<file path="config.mk">
export PLATFORM = asap7
export DESIGN_NAME = regfile_mp
export DESIGN_NICKNAME = d
export VERILOG_FILES = /design/src/rtl/regfile_mp.sv
export SDC_FILE = /design/constraint.sdc
export NUM_CORES = 2
export LEC_CHECK = 0
export ABC_AREA = 1
export BUFFER_PORTS_ARGS = -buffer_cell BUFx3_ASAP7_75t_R
export CAP_MARGIN = 30
export CORE_MARGIN = 0.75
export CORE_UTILIZATION = 50
export CORNER = BC
export CTS_CLUSTER_DIAMETER = 25
export CTS_CLUSTER_SIZE = 8
export DETAILED_ROUTE_END_ITERATION = 6
export PLACE_DENSITY = 0.73
export SKIP_LAST_GASP = 1
export SLEW_MARGIN = 20
export SYNTH_ARGS = -nofsm -noshare
export SYNTH_HDL_FRONTEND = slang
export SYNTH_SLANG_ARGS = --single-unit
</file>
<file path="constraint.sdc">
# times in ps, capacitances in fF
create_clock -name clk -period 200 [get_ports clk]
set_input_delay 40 -clock clk [delete_from_list [all_inputs] [get_ports clk]]
set_output_delay 40 -clock clk [all_outputs]
set_load 10 [all_outputs]
</file>
<file path="src/rtl/regfile_mp.sv">
// Multi-read-port register file: x0 hardwired to zero, write-to-read bypass, optional REGFILE_SCOREBOARD_EN pending-write scoreboard.
// Reads are combinational, the write lands at the clock edge, and there is no backpressure.
module regfile_mp #(
    parameter int XLEN   = 32,
    parameter int NREG   = 32,
    parameter int NUM_RD = 2,
    localparam int AW    = $clog2(NREG)
) (
    input  logic                   clk,
    input  logic                   rst,
    input  logic [NUM_RD*AW-1:0]   ra,
    output logic [NUM_RD*XLEN-1:0] rd,
    input  logic                   we,
    input  logic [AW-1:0]          wa,
    input  logic [XLEN-1:0]        wd,
    input  logic                   iss_v,
    input  logic [AW-1:0]          iss_a,
    output logic [NUM_RD-1:0]      busy
);

    logic [XLEN-1:0] mem_q [NREG];
    logic            wr_en;

    assign wr_en = we && (wa != '0);

    // Entry 0 is cleared by reset and never written, so it always reads as zero.
    always_ff @(posedge clk or negedge rst) begin
        if (!rst) begin
            for (int i = 0; i < NREG; i++) begin
                mem_q[i] <= '0;
            end
        end else if (wr_en) begin
            mem_q[wa] <= wd;
        end
    end

    always_comb begin
        rd = '0;
        for (int i = 0; i < NUM_RD; i++) begin
            if (rst && (ra[i*AW +: AW] != '0)) begin
                if (we && (wa == ra[i*AW +: AW])) begin
                    rd[i*XLEN +: XLEN] = wd;
                end else begin
                    rd[i*XLEN +: XLEN] = mem_q[ra[i*AW +: AW]];
                end
            end
        end
    end

`ifdef REGFILE_SCOREBOARD_EN
    logic [NREG-1:0] sb_q;
    logic [NREG-1:0] sb_d;

    // The issue set is applied after the write clear, so a same-cycle set wins.
    always_comb begin
        sb_d = sb_q;
        if (wr_en) begin
            sb_d[wa] = 1'b0;
        end
        if (iss_v && (iss_a != '0)) begin
            sb_d[iss_a] = 1'b1;
        end
    end

    always_ff @(posedge clk or negedge rst) begin
        if (!rst) begin
            sb_q <= '0;
        end else begin
            sb_q <= sb_d;
        end
    end

    always_comb begin
        busy = '0;
        for (int i = 0; i < NUM_RD; i++) begin
            if (rst) begin
                busy[i] = sb_q[ra[i*AW +: AW]] & ~(we && (wa == ra[i*AW +: AW]));
            end
        end
    end
`else
    logic unused_iss;

    assign unused_iss = ^{iss_v, iss_a};
    assign busy       = '0;
`endif

endmodule

</file>
==> impl_metrics.yaml <==
synthesis:
  synth_area_um2: 1000
  yosysUniqueCellTypes: 33
  synthCells: 7727
  ys_seq_area_share_pct: 37.5
  yosysWarnings: 1
  avgSynthCellArea_um2: 0.130
  synth_seq_cells: 992
routing:
  vias: 84400
  drt-initial-drc-count: 1988
  viasPerCell: 8.46
  dr.pass1.iters: 5
  m2_length_mm: 9.14
  drc: 0
  drt-total-wl_mm: 32.8
  wl_m3_mm: 15.8
  antenna_left: 0
  routed-wl-m4_mm: 6.50
  wl_per_cell_um: 3.29
setup_path:
  ff2ff_setup_slack_ps: 76
  reg2reg_depth: 5
  crit_arrival_ps: 264
  endpoint_kind: "output port"
  r2r_end: "mem_q[514]"
  critical_path_class: "flip-flop to output port"
  r2r-start: "mem_q[514]"
  critPathMaxFanout: 2
  cp.required_ps: 160
  start_kind: "flip-flop"
clock_tree:
  root_buffer: "BUFx16f"
  numCtsBuffers: 141
  cts_tree: "done"
  clk_path_buf_depth: 3
  htreeDepth: 4
  cts.sinks: 992
  path_clk_slew_ps: 9
  insertion_delay_ps: 94
finish:
  fin_util_pct: 60.8
  drive_gt1_share_pct: 26.6
  largest_register_ffs: 992
  fin_area_um2: 1210
  reg.largest.list: "mem_q: 992 flops"
  mostFrequentLayoutCell: "AO21x1"
  largest_register: "mem_q"
  most-common-layout-cells: "AO21x1 (1202), DFFASRHQNx1 (992), TIEHIx1 (992)"
  diodes: 0
  fin_cells: 9972
  area_growth_pct: 20.8
  nNetsFinal: 9602
sta:
  timing.final.crit_share_pct: 152
  maxSlewViolCount: 0
  whs_ps: 12.3
  setup_slack_ps: -104
  relSlewSlack_pct: 30.2
  setup_violations: 64
  hold_violations: 0
  rsz0062_at_grt: "true"
  tightest_slew_ps: 223
  period_minus_slack_ps: 304
  fin_skew_ps: 0
  setup_tns_ps: -5881
  clock.fmax_mhz: 3290
grt:
  grt-ovfl-total: 0
  grt_pass1_vias: 73300
  grt_max_degree: 99
  grt_use_total_pct: 18.0
  grt_pass1_wl_mm: 46.7
status:
  violations: "setup timing"
  outcome: "finished with violations"
place:
  dp_hpwl_mm: 22.9
  place_area_um2: 1120
  routabilityCongestion: 0.636
  dp_worst_setup_slack_ps: -87.3
  io_buffers: 113
  dp.cells: 9594
floorplanning:
  fp-row-count: 165
  chipWidth_um: 46.3
  pin_count: 122
  start_util_pct: 50.3
  core_region_area_um2: 1990
  fp.dieH_um: 46.3
  dieArea_um2: 2140
min_path:
  hp-class: "primary input to flip-flop"
  hold_depth: 5
  hold_start: "wd[7]"
  hold-path-endpoint: "mem_q[775]"
pwr:
  vdd_ir_drop_max_mv: 14.1
  p_per_area_nw_per_um2: 25900
  p_leak_nw: 663
  p_total_mw: 31.4
flow_run:
  drv_cap: 0
## critical path: stages (launching register included)
cell	delay, ps
DFFASRHQNx1	42
INVx1	11
AO21x1	17
AO21x1	18
AOI21x1	13
AOI21x1	10
NAND2x1	14
AOI21x1	18
BUFx6f	23
## repair_timing
item	in CTS	in global routing
pin swaps	193	88
hold endpoints to repair	686	0
endpoints found under the setup margin	64	64
resized for setup	137	9
setup buffers	66	28
hold buffers	127	0
## where the power goes
part	leakage, nW	switching, mW	internal [mW]
Clock	68.1	3.84	9.58
Combinational	479	4.46	4.07
Sequential	116	1.18	8.27
## routing by layer
| layer | GRT usage (%) | vias up | share of wire [%] |
|---|---|---|---|
| M1 | - | 28200 | - |
| M2 | 40.1 | 46400 | 28 |
| M3 | 36.5 | 8784 | 48 |
| M4 | 7.20 | 945 | 20 |
| M5 | 4.42 | 30 | 3.9 |
| M6 | 0.00289 | 8 | 0.040 |
| M7 | 0.121 | - | 0.10 |
## layout make-up
cell class / instances / area (um^2)
fill: 9758 / 782
multi-input combinational: 5381 / 533
sequential: 992 / 376
timing repair buffer: 1425 / 152
clock buffer: 142 / 62.0
tie: 994 / 43.5
inverter: 611 / 27.6
tap: 413 / 12.0
clock inverter: 14 / 5.42
## cells by family after synthesis
logic type	share of synthesized area (%)
AND/OR/NAND/NOR	17.2
other	0.00872
AO/OA/AOI/OAI	35.8
buffers and inverters	9.34
flip-flops	37.5
XOR/XNOR	0.161
## cells in the mapped netlist
cell         count  area (um^2)
OAI21x1        448         52.3
NAND2x2         31         4.52
AOI21x1        785         91.6
NAND3x1          4        0.642
INVx1          601         26.3
AOI211x1        51         8.92
INVx4            1       0.0875
BUFx12f          7         1.84
AND2x2          68         5.95
INVx2            5        0.292
XNOR2x1          1        0.175
INVx3            2        0.146
DFFASRHQNx1    992          376
NOR2x1         929         81.3
INVx6            2        0.233
OR4x1            2        0.204
TIELOx1          1       0.0437
BUFx5           17         1.98
NAND2x1        793         69.4
AND2x4           1        0.146
OAI22x1        101         14.7
AND3x1         114         9.97
NOR2x2           2        0.292
AO21x1        1202          105
BUFx4            8        0.816
BUFx6f          65         9.48
AO221x1         22         3.21
TIEHIx1          1       0.0437
BUFx4f          56         6.53
XNOR2x2          9         1.44
BUFx2          375         27.3
BUFx3          213         18.6
OA21x2         818         83.5
## worst max-delay path by stage
stage / from / to / slack [ps] / depth (start not counted)
floorplan: ra[0] / rd[12] / -28 / 10
global placement: ra[5] / rd[49] / -89 / 12
detailed placement: ra[5] / rd[49] / -87 / 12
CTS: mem_q[99] / rd[35] / -118 / 8
global route: mem_q[569] / rd[25] / -112 / 8
finish: mem_q[21] / rd[53] / -104 / 8
(Power assumes the default switching activity.)
